<file path="src/rtl/xs3_pkg.sv">
// Shared Excess-3 constants and converter state encoding.
package xs3_pkg;
    localparam logic [3:0] XS3_OFFSET = 4'd3;
    localparam logic [3:0] XS3_MIN    = 4'd3;
    localparam logic [3:0] XS3_MAX    = 4'd12;

    typedef enum logic [1:0] {
        IDLE = 2'd0,
        CONV = 2'd1,
        DONE = 2'd2
    } state_t;
endpackage

</file>
<file path="src/rtl/xs3_to_bin_seq_if.sv">
// Handshake bundle between the XS-3 input stage, the converter and the binary datapath.
interface xs3_to_bin_seq_if #(parameter int DIGITS = 4) ();
    localparam int OUT_W = $clog2(10**DIGITS);

    logic                  in_valid;
    logic                  in_ready;
    logic [4*DIGITS-1:0]   in_xs3;
    logic                  out_valid;
    logic                  out_ready;
    logic [OUT_W-1:0]      out_bin;
    logic                  out_err;

    modport slave  (input  in_valid, in_xs3, out_ready,
                    output in_ready, out_valid, out_bin, out_err);
    modport master (output in_valid, in_xs3, out_ready,
                    input  in_ready, out_valid, out_bin, out_err);
endinterface

</file>
<file path="src/rtl/xs3_digit_decode.sv">
// Maps one XS-3 nibble to its decimal digit; illegal codes yield digit 0 with invalid_o set.
module xs3_digit_decode
    import xs3_pkg::*;
(
    input  logic [3:0] nibble_i,
    output logic [3:0] digit_o,
    output logic       invalid_o
);
    always_comb begin
        invalid_o = (nibble_i < XS3_MIN) || (nibble_i > XS3_MAX);
        digit_o   = invalid_o ? 4'd0 : (nibble_i - XS3_OFFSET);
    end
endmodule

</file>
<file path="src/rtl/xs3_to_bin_seq.sv">
// Serial multi-digit XS-3 to binary converter: one digit per clock, acc = acc*10 + digit.
module xs3_to_bin_seq
    import xs3_pkg::*;
#(
    parameter int DIGITS = 4
) (
    input  logic             clk,
    input  logic             rst_n,
    xs3_to_bin_seq_if.slave  bus
);
    localparam int OUT_W = $clog2(10**DIGITS);
    localparam int SUM_W = OUT_W + 4;
    localparam int IN_W  = 4 * DIGITS;
    localparam int CNT_W = (DIGITS > 1) ? $clog2(DIGITS) : 1;

    state_t             state_q;
    logic [IN_W-1:0]    sr_q;
    logic [OUT_W-1:0]   acc_q;
    logic [CNT_W-1:0]   cnt_q;
    logic               err_q;
    logic               in_ready_q;
    logic               out_valid_q;
    logic [OUT_W-1:0]   out_bin_q;
    logic               out_err_q;

    logic [3:0]         digit;
    logic               invalid;
    logic [SUM_W-1:0]   acc_ext;
    logic [OUT_W-1:0]   acc_d;
    logic               err_d;

    xs3_digit_decode u_dec (
        .nibble_i  (sr_q[IN_W-1 -: 4]),
        .digit_o   (digit),
        .invalid_o (invalid)
    );

    // acc*10 as (acc<<3)+(acc<<1) in a widened sum; the result always fits back in OUT_W.
    always_comb begin
        acc_ext = {4'b0000, acc_q};
        acc_d   = OUT_W'((acc_ext << 3) + (acc_ext << 1) + SUM_W'(digit));
        err_d   = err_q | invalid;
    end

    always_ff @(posedge clk or negedge rst_n) begin
        if (!rst_n) begin
            state_q     <= IDLE;
            sr_q        <= '0;
            acc_q       <= '0;
            cnt_q       <= '0;
            err_q       <= 1'b0;
            in_ready_q  <= 1'b0;
            out_valid_q <= 1'b0;
            out_bin_q   <= '0;
            out_err_q   <= 1'b0;
        end else begin
            case (state_q)
                IDLE: begin
                    in_ready_q <= 1'b1;
                    if (bus.in_valid && in_ready_q) begin
                        sr_q       <= bus.in_xs3;
                        acc_q      <= '0;
                        err_q      <= 1'b0;
                        cnt_q      <= CNT_W'(DIGITS - 1);
                        in_ready_q <= 1'b0;
                        state_q    <= CONV;
                    end
                end
                CONV: begin
                    acc_q <= acc_d;
                    err_q <= err_d;
                    sr_q  <= sr_q << 4;
                    if (cnt_q == '0) begin
                        out_bin_q   <= acc_d;
                        out_err_q   <= err_d;
                        out_valid_q <= 1'b1;
                        state_q     <= DONE;
                    end else begin
                        cnt_q <= cnt_q - CNT_W'(1);
                    end
                end
                DONE: begin
                    // in_ready stays low this cycle so a word is never taken on the same edge.
                    if (bus.out_ready) begin
                        out_valid_q <= 1'b0;
                        in_ready_q  <= 1'b1;
                        state_q     <= IDLE;
                    end
                end
                default: state_q <= IDLE;
            endcase
        end
    end

    assign bus.in_ready  = in_ready_q;
    assign bus.out_valid = out_valid_q;
    assign bus.out_bin   = out_bin_q;
    assign bus.out_err   = out_err_q;
endmodule
</file>
<file path="src/flat_wrapper.sv">
// flat-port wrapper written by rule: the top's interface ports become plain ports
module xs3_to_bin_seq_flat import xs3_pkg::*;
#(
    parameter int DIGITS = 4
)
  (clk, rst_n, bus_in_valid, bus_in_xs3, bus_out_ready, bus_in_ready, bus_out_valid, bus_out_bin, bus_out_err);
  xs3_to_bin_seq_if #(.DIGITS(DIGITS)) bus_i ();
  input  logic clk;
  input  logic rst_n;
  input wire logic [$bits(bus_i.in_valid)-1:0] bus_in_valid;
  input wire logic [$bits(bus_i.in_xs3)-1:0] bus_in_xs3;
  input wire logic [$bits(bus_i.out_ready)-1:0] bus_out_ready;
  output wire logic [$bits(bus_i.in_ready)-1:0] bus_in_ready;
  output wire logic [$bits(bus_i.out_valid)-1:0] bus_out_valid;
  output wire logic [$bits(bus_i.out_bin)-1:0] bus_out_bin;
  output wire logic [$bits(bus_i.out_err)-1:0] bus_out_err;
  assign bus_i.in_valid = bus_in_valid;
  assign bus_i.in_xs3 = bus_in_xs3;
  assign bus_i.out_ready = bus_out_ready;
  assign bus_in_ready = bus_i.in_ready;
  assign bus_out_valid = bus_i.out_valid;
  assign bus_out_bin = bus_i.out_bin;
  assign bus_out_err = bus_i.out_err;
  xs3_to_bin_seq #(.DIGITS(DIGITS)) u_core (.clk(clk), .rst_n(rst_n), .bus(bus_i));
endmodule
</file>
<file path="config.mk">
export PLATFORM = asap7
export DESIGN_NAME = xs3_to_bin_seq_flat
export DESIGN_NICKNAME = d
export VERILOG_FILES = /design/src/rtl/xs3_pkg.sv /design/src/rtl/xs3_to_bin_seq_if.sv /design/src/rtl/xs3_digit_decode.sv /design/src/rtl/xs3_to_bin_seq.sv /design/src/flat_wrapper.sv
export SDC_FILE = /design/constraint.sdc
export NUM_CORES = 1
export LEC_CHECK = 0
export ABC_AREA = 1
export BUFFER_PORTS_ARGS = -buffer_cell BUFx4_ASAP7_75t_R
export CAP_MARGIN = 20
export CORE_MARGIN = 1.2
export CORE_UTILIZATION = 54
export CORNER = TC
export CTS_CLUSTER_DIAMETER = 8
export DETAILED_ROUTE_END_ITERATION = 10
export PLACE_DENSITY_LB_ADDON = 0.25
export SYNTH_ARGS = -nofsm -noshare
export SYNTH_HDL_FRONTEND = slang
export SYNTH_SLANG_ARGS = --single-unit
</file>
<file path="constraint.sdc">
# times in ps, capacitances in fF
create_clock -name clk -period 460 [get_ports clk]
set_clock_uncertainty 20 [all_clocks]
set_input_delay 138 -clock clk [delete_from_list [all_inputs] [get_ports clk]]
set_output_delay 138 -clock clk [all_outputs]
set_load 2 [all_outputs]
</file>
==> results of run 1 <==
==> Yosys cell counts <==
cell          n  area (sq um)
AND2x2       16          1.40
AND2x4        1         0.146
AND3x1        9         0.787
AO21x1       40          3.50
AO21x2        1         0.102
AO221x1       1         0.146
AO22x1        1         0.131
AO32x1       11          1.28
AOI21x1      14          1.63
AOI221x1      1         0.204
BUFx2        12         0.875
BUFx4f        1         0.117
DFFASRHQNx1  51          19.3
FAx1          3         0.612
INVx1        58          2.54
INVx2         1        0.0583
NAND2x1      10         0.875
NAND2x2       2         0.292
NAND3x1       1         0.160
NOR2x1       54          4.72
NOR2x2        1         0.146
NOR3x2        1         0.292
OA21x2        8         0.816
OAI21x1      10          1.17
OAI22x1       2         0.292
OR2x2         4         0.350
OR3x1         1        0.0875
TIEHIx1       1        0.0437
XNOR2x1       2         0.350
XNOR2x2       3         0.481
XOR2x1        2         0.350
XOR2x2       24          3.85
==> sequential cells by signal, indices dropped and copies added, names as in the netlist <==
| register | flops |
|---|---|
| u_core.state_q | 2 |
| u_core.err_q | 1 |
| u_core.bus.out_err | 1 |
| u_core.bus.in_ready | 1 |
| u_core.sr_q | 16 |
| u_core.cnt_q | 2 |
| u_core.bus.out_valid | 1 |
| u_core.acc_q | 13 |
| u_core.bus.out_bin | 14 |
==> power by group <==
group / leakage [nW] / internal [mW] / switching (mW)
clock: 1.11 / 0.0310 / 0.0444
combinational: 27.3 / 0.305 / 0.322
sequential: 8.54 / 0.211 / 0.0578
==> per-layer routing <==
layer,GRT usage,vias to the layer above
M1,-,1212
M2,0.159,1617
M3,0.148,136
M4,0.0221,21
M5,0.0165,0
M6,0,0
M7,0,-
==> cell families after synthesis <==
group | Yosys count | share of synthesized area
xor gates and xnor gates | 31 | 0.107
AOI/OAI and AO/OA | 89 | 0.197
other | 1 | 0.000928
DFF | 51 | 0.410
adders and majority gates | 3 | 0.0130
buffers and inverters | 72 | 0.0761
and+or+nand+nor | 100 | 0.196
==> critical path: stages, from the launching register on <==
cell         delay [ps]
DFFASRHQNx1          78
BUFx3                31
INVx2                 9
NAND2x1              13
AOI21x1              20
OAI21x1              17
XOR2x2               41
NOR2x2               15
FAx1                 26
INVx1                19
AO21x1               26
NAND2x1              15
OA21x2               30
OA21x2               24
XOR2x2               29
OAI21x1              13
==> area by class of cell <==
class	count	area, sq um
multi-input cells	223	24.2
tie cells	51	2.23
fillers	454	29.5
repair buffers	45	4.52
clock buffers	7	0.773
clock inverters	1	0.117
well taps	68	1.98
inverters	59	2.60
flip-flops and latches	51	19.3
==> placed cells by master (no fill, tap or decap), drive strengths merged <==
cell type and n:
BUF 52, XNOR2 5, FA 3, AO221 1, OA21 8, AND2 17, DFFASRHQN 51, AO32 11
OAI21 10, NAND2 12, OR2 4, AO22 1, NOR2 55, OAI22 2, AOI21 14, TIEHI 51
XOR2 26, NAND3 1, NOR3 1, AND3 9, INV 60, AOI221 1, AO21 41, OR3 1
==> worst max path at each step <==
stage          cells past startpoint             from                      to
2_1_floorplan                     12  u_core.sr_q[12]        u_core.acc_q[12]
5_1_grt                           16  u_core.sr_q[12]  u_core.bus.out_bin[10]
4_1_cts                           15  u_core.sr_q[12]  u_core.bus.out_bin[10]
3_3_place_gp                      12  u_core.sr_q[13]        u_core.acc_q[12]
6_report                          15  u_core.sr_q[12]        u_core.acc_q[10]
3_5_place_dp                      12  u_core.sr_q[13]  u_core.bus.out_bin[10]
==> through the flow <==
stage	hold slack [ps]	instances	power [mW]
after floorplan	36.2	397	0.801
after global placement	39.4	495	0.886
after detailed placement	39.2	495	0.894
after CTS	37.6	505	0.975
after global routing	39.9	505	1.02
final	36.6	505	0.971
==> repair_timing <==
item,in CTS,in global routing
setup buffers,2,0
hold endpoints to repair,0,0
endpoints found under the setup margin,4,0
hold buffers,0,0
==> results.toml, run 1 <==
[global_route]
grt_usage = 0.0711
grt_pass1_wl_microns = 1290
grt_max_degree = 52
grt_pass1_vias = 2925
grt-ovfl-total = 0

[sta]
finalSetupTns_ps = 0
setup_slack_ps = 14.4
layout_min_cycle_time_ps = 446
fmaxAchievable_ghz = 2.24
setup_viol_count_final = 0
hold_viol = 0
rsz0062_at_grt = "no"
slew_viol_final = 0
maxSlewHeadroom = 0.424
period_share = 0.969
tightest_slew_ps = 184

[cells_and_area]
syn2layout_area_growth_pct = 18.2
diodes = 0
fin_nets = 459
final_core_util = 0.654
design_area_sq_um = 55.7
drive_above_1_share = 0.263

[drt]
drtPass1Iterations = 3
drc_errors = 0
dr.max_layer_used = "M5"
m2_length_microns = 280
wl_m4_microns = 71
wire_per_inst_microns = 1.49
drt-initial-drc-count = 104
dr_wl_m3_microns = 377
vias = 2986
viasPerCell = 5.91
drt-total-wl_microns = 751
ant_nets = 0

[min_path]
min_to = "u_core.bus.out_valid"
hold_start = "u_core.bus.out_valid"
hold_path.class = "reg -> reg"
hold_depth = 1

[pwr]
leakagePower_nw = 36.9
ir_drop_mv = 5.21
power_density_mw_per_mm2 = 17400

[outcome]
status = "finished clean"

[placement]
pre_cts_ws_ps = -6.52
dpl.hpwl_microns = 578
gp_congestion = 0.578
port_buffers = 36
place_area_sq_um = 54.7

[worst_setup_path]
endpoint_kind = "register"
r2r-end = "u_core.acc_q[10]"
crit_arrival_ps = 467
worstSetupPathType = "reg -> reg"
worstPathRequired_ps = 481
cp_max_fo = 4
reg2reg_from = "u_core.sr_q[12]"
start_kind = "register"
reg2reg_slack_ps = 14
reg2regPathDepth = 15

[clock_tree]
clk_pin_slew_ps = 47
post_cts_resized = 0
clock_sinks = 51
htreeDepth = 2
numCtsBuffers = 5
cts_tree = "done"
root_buffer = "BUFx2"
clk_latency_ps = 59
cts_buffer_depth = 2

[flow_run]
maxCapViolCount = 0

[yosys]
syn-cell-area_sq_um = 47.1
syn-instance-count = 347
synth_seq_area_share = 0.410
yosysWarnings = 1
yosysUniqueCellTypes = 32
avgSynthCellArea_sq_um = 0.136
ys_ff_latch = 51

[floorplanning]
dieArea_sq_um = 138
die_x_microns = 11.7
core-area_sq_um = 85.3
num_rows = 34
start_util = 0.553
die_h_microns = 11.7
pin_count = 37
(Power assumes the default switching activity.)
==> inputs of run 2 (changes only) <==
--- a/config.mk
+++ b/config.mk
@@ -9,7 +9,7 @@
 export BUFFER_PORTS_ARGS = -buffer_cell BUFx4_ASAP7_75t_R
 export CAP_MARGIN = 20
 export CORE_MARGIN = 1.2
-export CORE_UTILIZATION = 54
+export CORE_UTILIZATION = 40
 export CORNER = TC
 export CTS_CLUSTER_DIAMETER = 8
 export DETAILED_ROUTE_END_ITERATION = 10
==> run 2 against run 1 <==
Flip-flop and latch count unchanged. First-iteration DRC count down 47%. Via count up 1.8%. Non-clock buffer count unchanged. Worst setup slack better by 6.8 ps. Clock power down 8.9%. Maximum frequency up 1.5%. Register-to-register slack better by 7 ps. Sequential power about the same. Sequential share of layout area down 0.24 points. Final cell count up 2.0%. Cell area up 0.71%.
==> results.toml, run 2 (synthesis gave the netlist of run 1 again) <==
[placement]
place_area_sq_um = 55.0
port_buffers = 36
pre_cts_ws_ps = -2.85
dpl.hpwl_microns = 599
gp_congestion = 0.551

[global_route]
grt_pass1_vias = 2871
grt_max_degree = 52
grt-ovfl-total = 0
grt_usage = 0.0557
grt_pass1_wl_microns = 1320

[clock_tree]
cts_tree = "done"
numCtsBuffers = 5
clk_latency_ps = 59
cts_setup_buffers = 1
clk_pin_slew_ps = 31
cts_buffer_depth = 2
cts_hold_buf = 0
clock_sinks = 51
htreeDepth = 2
root_buffer = "BUFx4"
post_cts_resized = 0

[cells_and_area]
syn2layout_area_growth_pct = 19.1
multi_input_area_sq_um = 24.2
largest_register = "u_core.sr_q"
largest_reg_flops = 16
final_core_util = 0.493
diodes = 0
drive_above_1_share = 0.263
fin_nets = 459
layout_common_cells = "INVx1, NOR2x1, DFFASRHQNx1, TIEHIx1, BUFx4"
layout_commonest_cell = "INVx1"
fillCellCount = 611
design_area_sq_um = 56.1
seqCellArea_sq_um = 19.3

[pwr]
power_density_mw_per_mm2 = 17200
leakagePower_nw = 36.8
ir_drop_mv = 5.09

[drt]
vias = 3040
drtPass1Iterations = 3
drc_errors = 0
viasPerCell = 5.90
wire_per_inst_microns = 1.52
drt-initial-drc-count = 55
drt-total-wl_microns = 781
ant_nets = 0

[floorplanning]
dieArea_sq_um = 176
die_x_microns = 13.3
num_rows = 39
die_h_microns = 13.3
pin_count = 37
start_util = 0.414
core-area_sq_um = 114

[outcome]
status = "finished clean"

[sta]
period_share = 0.954
timing.hold.ws_ps = 38.5
setup_viol_count_final = 0
slew_viol_final = 0
maxSlewHeadroom = 0.423
setup_slack_ps = 21.2
rsz0062_at_grt = "no"
finalSetupTns_ps = 0
fmaxAchievable_ghz = 2.28
tightest_slew_ps = 185
layout_min_cycle_time_ps = 439
hold_viol = 0

[worst_setup_path]
crit_buf_inv = 2
start_kind = "register"
cp_max_fo = 4
worstSetupPathType = "reg -> reg"
worst_path_largest_cell_delay_ps = 79
critPathTopFamily = "compound AO/OA/AOI/OAI gates"
crit_chain = "NAND2x1 -> AOI21x1 -> OAI21x1 -> FAx1 -> BUFx3 -> FAx1 -> INVx1 -> AO21x1 -> NAND2x1 -> OA21x2 -> OA21x2 -> XOR2x2 -> OAI21x1"
crit_arrival_ps = 461
endpoint_kind = "register"
worstPathRequired_ps = 482
crit_slowest_cell = "DFFASRHQNx1"

[flow_run]
maxCapViolCount = 0

[min_path]
hold_path.class = "reg -> reg"
==> run 2: worst paths after layout <==
path,slack (ps),from,cells after the start,endpoint
setup / recovery,21,u_core.sr_q[12],13,u_core.acc_q[10]
min in group asynchronous,73,rst_n,1,u_core.bus.out_valid
hold reg to reg,39,u_core.bus.out_valid,1,u_core.bus.out_valid
setup reg to reg,21,u_core.sr_q[12],13,u_core.acc_q[10]
hold / removal,39,u_core.bus.out_valid,1,u_core.bus.out_valid
max in group asynchronous,308,rst_n,1,u_core.sr_q[14]
==> run 2: where the power goes <==
part,leakage (nW),internal (mW),switching (mW)
logic,27.3,0.303,0.323
clock network,0.918,0.0235,0.0452
registers,8.54,0.211,0.0571
==> run 2: final cells by class <==
class | count | share of cell area
Clock buffer | 5 | 0.00909
Clock inverter | 3 | 0.00857
Inverter | 59 | 0.0462
Multi-Input combinational cell | 223 | 0.431
Sequential cell | 51 | 0.345
Tap cell | 78 | 0.0405
Tie cell | 51 | 0.0398
Timing Repair Buffer | 45 | 0.0805
==> run 2: worst register-to-register path: cells and delay by family (launching register included) <==
family	cells	stage delay (ps)
AO/OA/AOI/OAI	6	140
XOR/XNOR	1	30
adder cells (fa/ha/maj)	2	72
buffers and inverters	2	45
flip-flops	1	79
AND/OR/NAND/NOR	2	36
==> run 2: per-layer routing <==
layer	share of wire	wire, microns	track usage	vias up
M7	0	0	0	-
M6	0	0	0	0
M5	0.026	20	0.0135	0
M4	0.088	69	0.0185	20
M3	0.47	369	0.107	131
M2	0.41	322	0.134	1679
M1	-	-	-	1210
==> run 2: stage by stage <==
step           std cells  total power [mW]
6_report             515             0.963
2_1_floorplan        397             0.801
4_1_cts              515             0.971
3_3_place_gp         506             0.892
3_5_place_dp         506             0.898
5_1_grt              515              1.01
==> inputs of run 3 (changes only) <==
--- a/config.mk
+++ b/config.mk
@@ -12,7 +12,9 @@
 export CORE_UTILIZATION = 40
 export CORNER = TC
 export CTS_CLUSTER_DIAMETER = 8
+export CTS_CLUSTER_SIZE = 28
 export DETAILED_ROUTE_END_ITERATION = 10
+export GPL_TIMING_DRIVEN = 0
 export PLACE_DENSITY_LB_ADDON = 0.25
 export SYNTH_ARGS = -nofsm -noshare
 export SYNTH_HDL_FRONTEND = slang
==> run 3 against run 2 <==
Sequential power decreased by 1%. First-iteration DRC count down 3.6%. Cell area up 1.6%. Power grew 3.4%. Utilization grew 0.78 points. Critical path depth unchanged. Global-route usage increased by 0.46 points. Wire length up 7.6%. Combinational power increased by 3.8%. Flip-flop and latch count stayed put. Final cell count grew 2.3%. Die area unchanged.
==> results.toml, run 3 (synthesis gave the netlist of run 1 again) <==
[outcome]
status = "finished clean"

[floorplanning]
num_rows = 39
dieArea_sq_um = 176
die_x_microns = 13.3
core-area_sq_um = 114
die_h_microns = 13.3
pin_count = 37
start_util = 0.414

[pwr]
p_seq_frac = 0.265
clock_power_share = 0.083
switchingPower_uw = 433
p_int_uw = 564
leakagePower_nw = 38.2
power_frac_comb = 0.652
swShare = 0.434
power_density_mw_per_mm2 = 17500
ir_drop_mv = 4.75

[cells_and_area]
largest_reg_flops = 16
largest_register = "u_core.sr_q"
syn2layout_area_growth_pct = 20.9
diodes = 0
final_core_util = 0.501
drive_above_1_share = 0.283
fin_nets = 471
layout_commonest_cell = "INVx1"
layout_common_cells = "INVx1, NOR2x1, DFFASRHQNx1, TIEHIx1, BUFx4"

[placement]
gp_congestion = 0.543
dpl.hpwl_microns = 650
port_buffers = 36

[flow_run]
maxCapViolCount = 0

[worst_setup_path]
critPathTopFamily = "compound AO/OA/AOI/OAI gates"
cp_max_fo = 4
crit_slowest_cell = "DFFASRHQNx1"
worst_path_largest_cell_delay_ps = 78
worstPathRequired_ps = 481
worstSetupPathType = "reg -> reg"
reg2regPathDepth = 13
r2r-end = "u_core.bus.out_bin[12]"
crit_buf_inv = 2
reg2reg_slack_ps = 19
start_kind = "register"
crit_chain = "NAND2x1 -> AOI21x1 -> OAI21x1 -> FAx1 -> BUFx3 -> FAx1 -> INVx1 -> AO21x1 -> NAND2x1 -> OA21x2 -> OA21x2 -> XOR2x2 -> AOI21x1"
crit_arrival_ps = 463
endpoint_kind = "register"
reg2reg_from = "u_core.sr_q[12]"

[drt]
wl_m4_microns = 75
ant_nets = 0
drtPass1Iterations = 3
wire_per_inst_microns = 1.59
m2_length_microns = 320
dr_wl_m3_microns = 422
drt-total-wl_microns = 840
dr.max_layer_used = "M5"
drt-initial-drc-count = 53
vias = 3125
viasPerCell = 5.93
drc_errors = 0

[global_route]
grt_pass1_vias = 2951
grt_usage = 0.0603
grt_pass1_wl_microns = 1390
grt_max_degree = 52
grt-ovfl-total = 0

[sta]
hold_viol = 0
fmaxAchievable_ghz = 2.27
slew_viol_final = 0
layout_min_cycle_time_ps = 441
tightest_slew_ps = 125
period_share = 0.959
maxSlewHeadroom = 0.609
finalSetupTns_ps = 0
setup_viol_count_final = 0

[clock_tree]
htreeDepth = 2
post_cts_resized = 0
cts_buffer_depth = 2
cts_tree = "done"
clk_latency_ps = 59
cts_hold_buf = 0
numCtsBuffers = 5
clk_pin_slew_ps = 29
clock_sinks = 51
root_buffer = "BUFx4"

[min_path]
hold_start = "u_core.bus.out_valid"
min_to = "u_core.bus.out_valid"
hold_path.class = "reg -> reg"
hold_depth = 1
run 3: cell types whose count changed in the layout (fill, tap and decap cells not counted):
cell,delta
INVx3,-1
INVx4,-1
BUFx2,+12
BUFx10,+2
INVx6,+1
BUFx4f,+1
CKINVDCx5p33,-1
BUFx6f,-1
run 3: worst register-to-register path: stages, from the launching register on:
cell,delay (ps)
DFFASRHQNx1,78
NAND2x1,20
AOI21x1,26
OAI21x1,23
FAx1,54
BUFx3,28
FAx1,21
INVx1,16
AO21x1,25
NAND2x1,15
OA21x2,30
OA21x2,24
XOR2x2,30
AOI21x1,15
run 3: stage by stage:
stage | total power [mW] | worst slack (ps) | hold slack (ps) | cell area [sq um] | instances
after floorplan | 0.801 | 10.7 | 36.2 | 49.3 | 397
after global placement | 0.896 | -18.5 | 39.0 | 55.3 | 511
after detailed placement | 0.904 | -20.7 | 38.7 | 55.3 | 511
after CTS | 0.991 | 7.04 | 37.7 | 56.4 | 520
after global routing | 1.04 | -2.16 | 39.1 | 57.0 | 527
final | 0.996 | 18.7 | 36.8 | 57.0 | 527
run 3: repair_timing:
action	in CTS	in global routing
setup buffers	1	7
pin swaps	1	6
endpoints found under the setup margin	6	4
run 3: final cells by class:
| type | count | area, sq um |
|---|---|---|
| Tie cell | 51 | 2.23 |
| Sequential cell | 51 | 19.3 |
| Timing Repair Buffer | 44 | 4.37 |
| Inverter | 59 | 2.60 |
| Clock inverter | 1 | 0.117 |
| Fill cell | 640 | 56.7 |
| Multi-Input combinational cell | 223 | 24.2 |
| Clock buffer | 7 | 0.919 |
| Tap cell | 78 | 2.27 |
| Buffer | 13 | 0.991 |
run 3: layer usage:
layer  vias to the layer above  GRT usage
M3                         147      0.123
M4                          21     0.0187
M6                           0          0
M2                        1722      0.136
M5                           0     0.0161
M1                        1235          -
M7                           -          0
run 3: power groups by stage:
stage / Clock [mW] / Combinational (mW) / Sequential [mW]
detailed placement: 0 / 0.633 / 0.271
global placement: 0 / 0.626 / 0.270
floorplan: 0 / 0.537 / 0.265
global route: 0.0894 / 0.686 / 0.268
CTS: 0.0855 / 0.639 / 0.267
finish: 0.0829 / 0.650 / 0.264
run 3: worst max path at each step:
stage                         start  slack (ps)  cells after the start                      to
finish              u_core.sr_q[12]          19                     13  u_core.bus.out_bin[12]
global route        u_core.sr_q[12]          -2                     13        u_core.acc_q[10]
CTS                 u_core.sr_q[12]           7                     14        u_core.acc_q[10]
detailed placement  u_core.sr_q[12]         -21                     12  u_core.bus.out_bin[12]
global placement    u_core.sr_q[12]         -19                     12        u_core.acc_q[12]
floorplan           u_core.sr_q[12]          11                     12        u_core.acc_q[12]
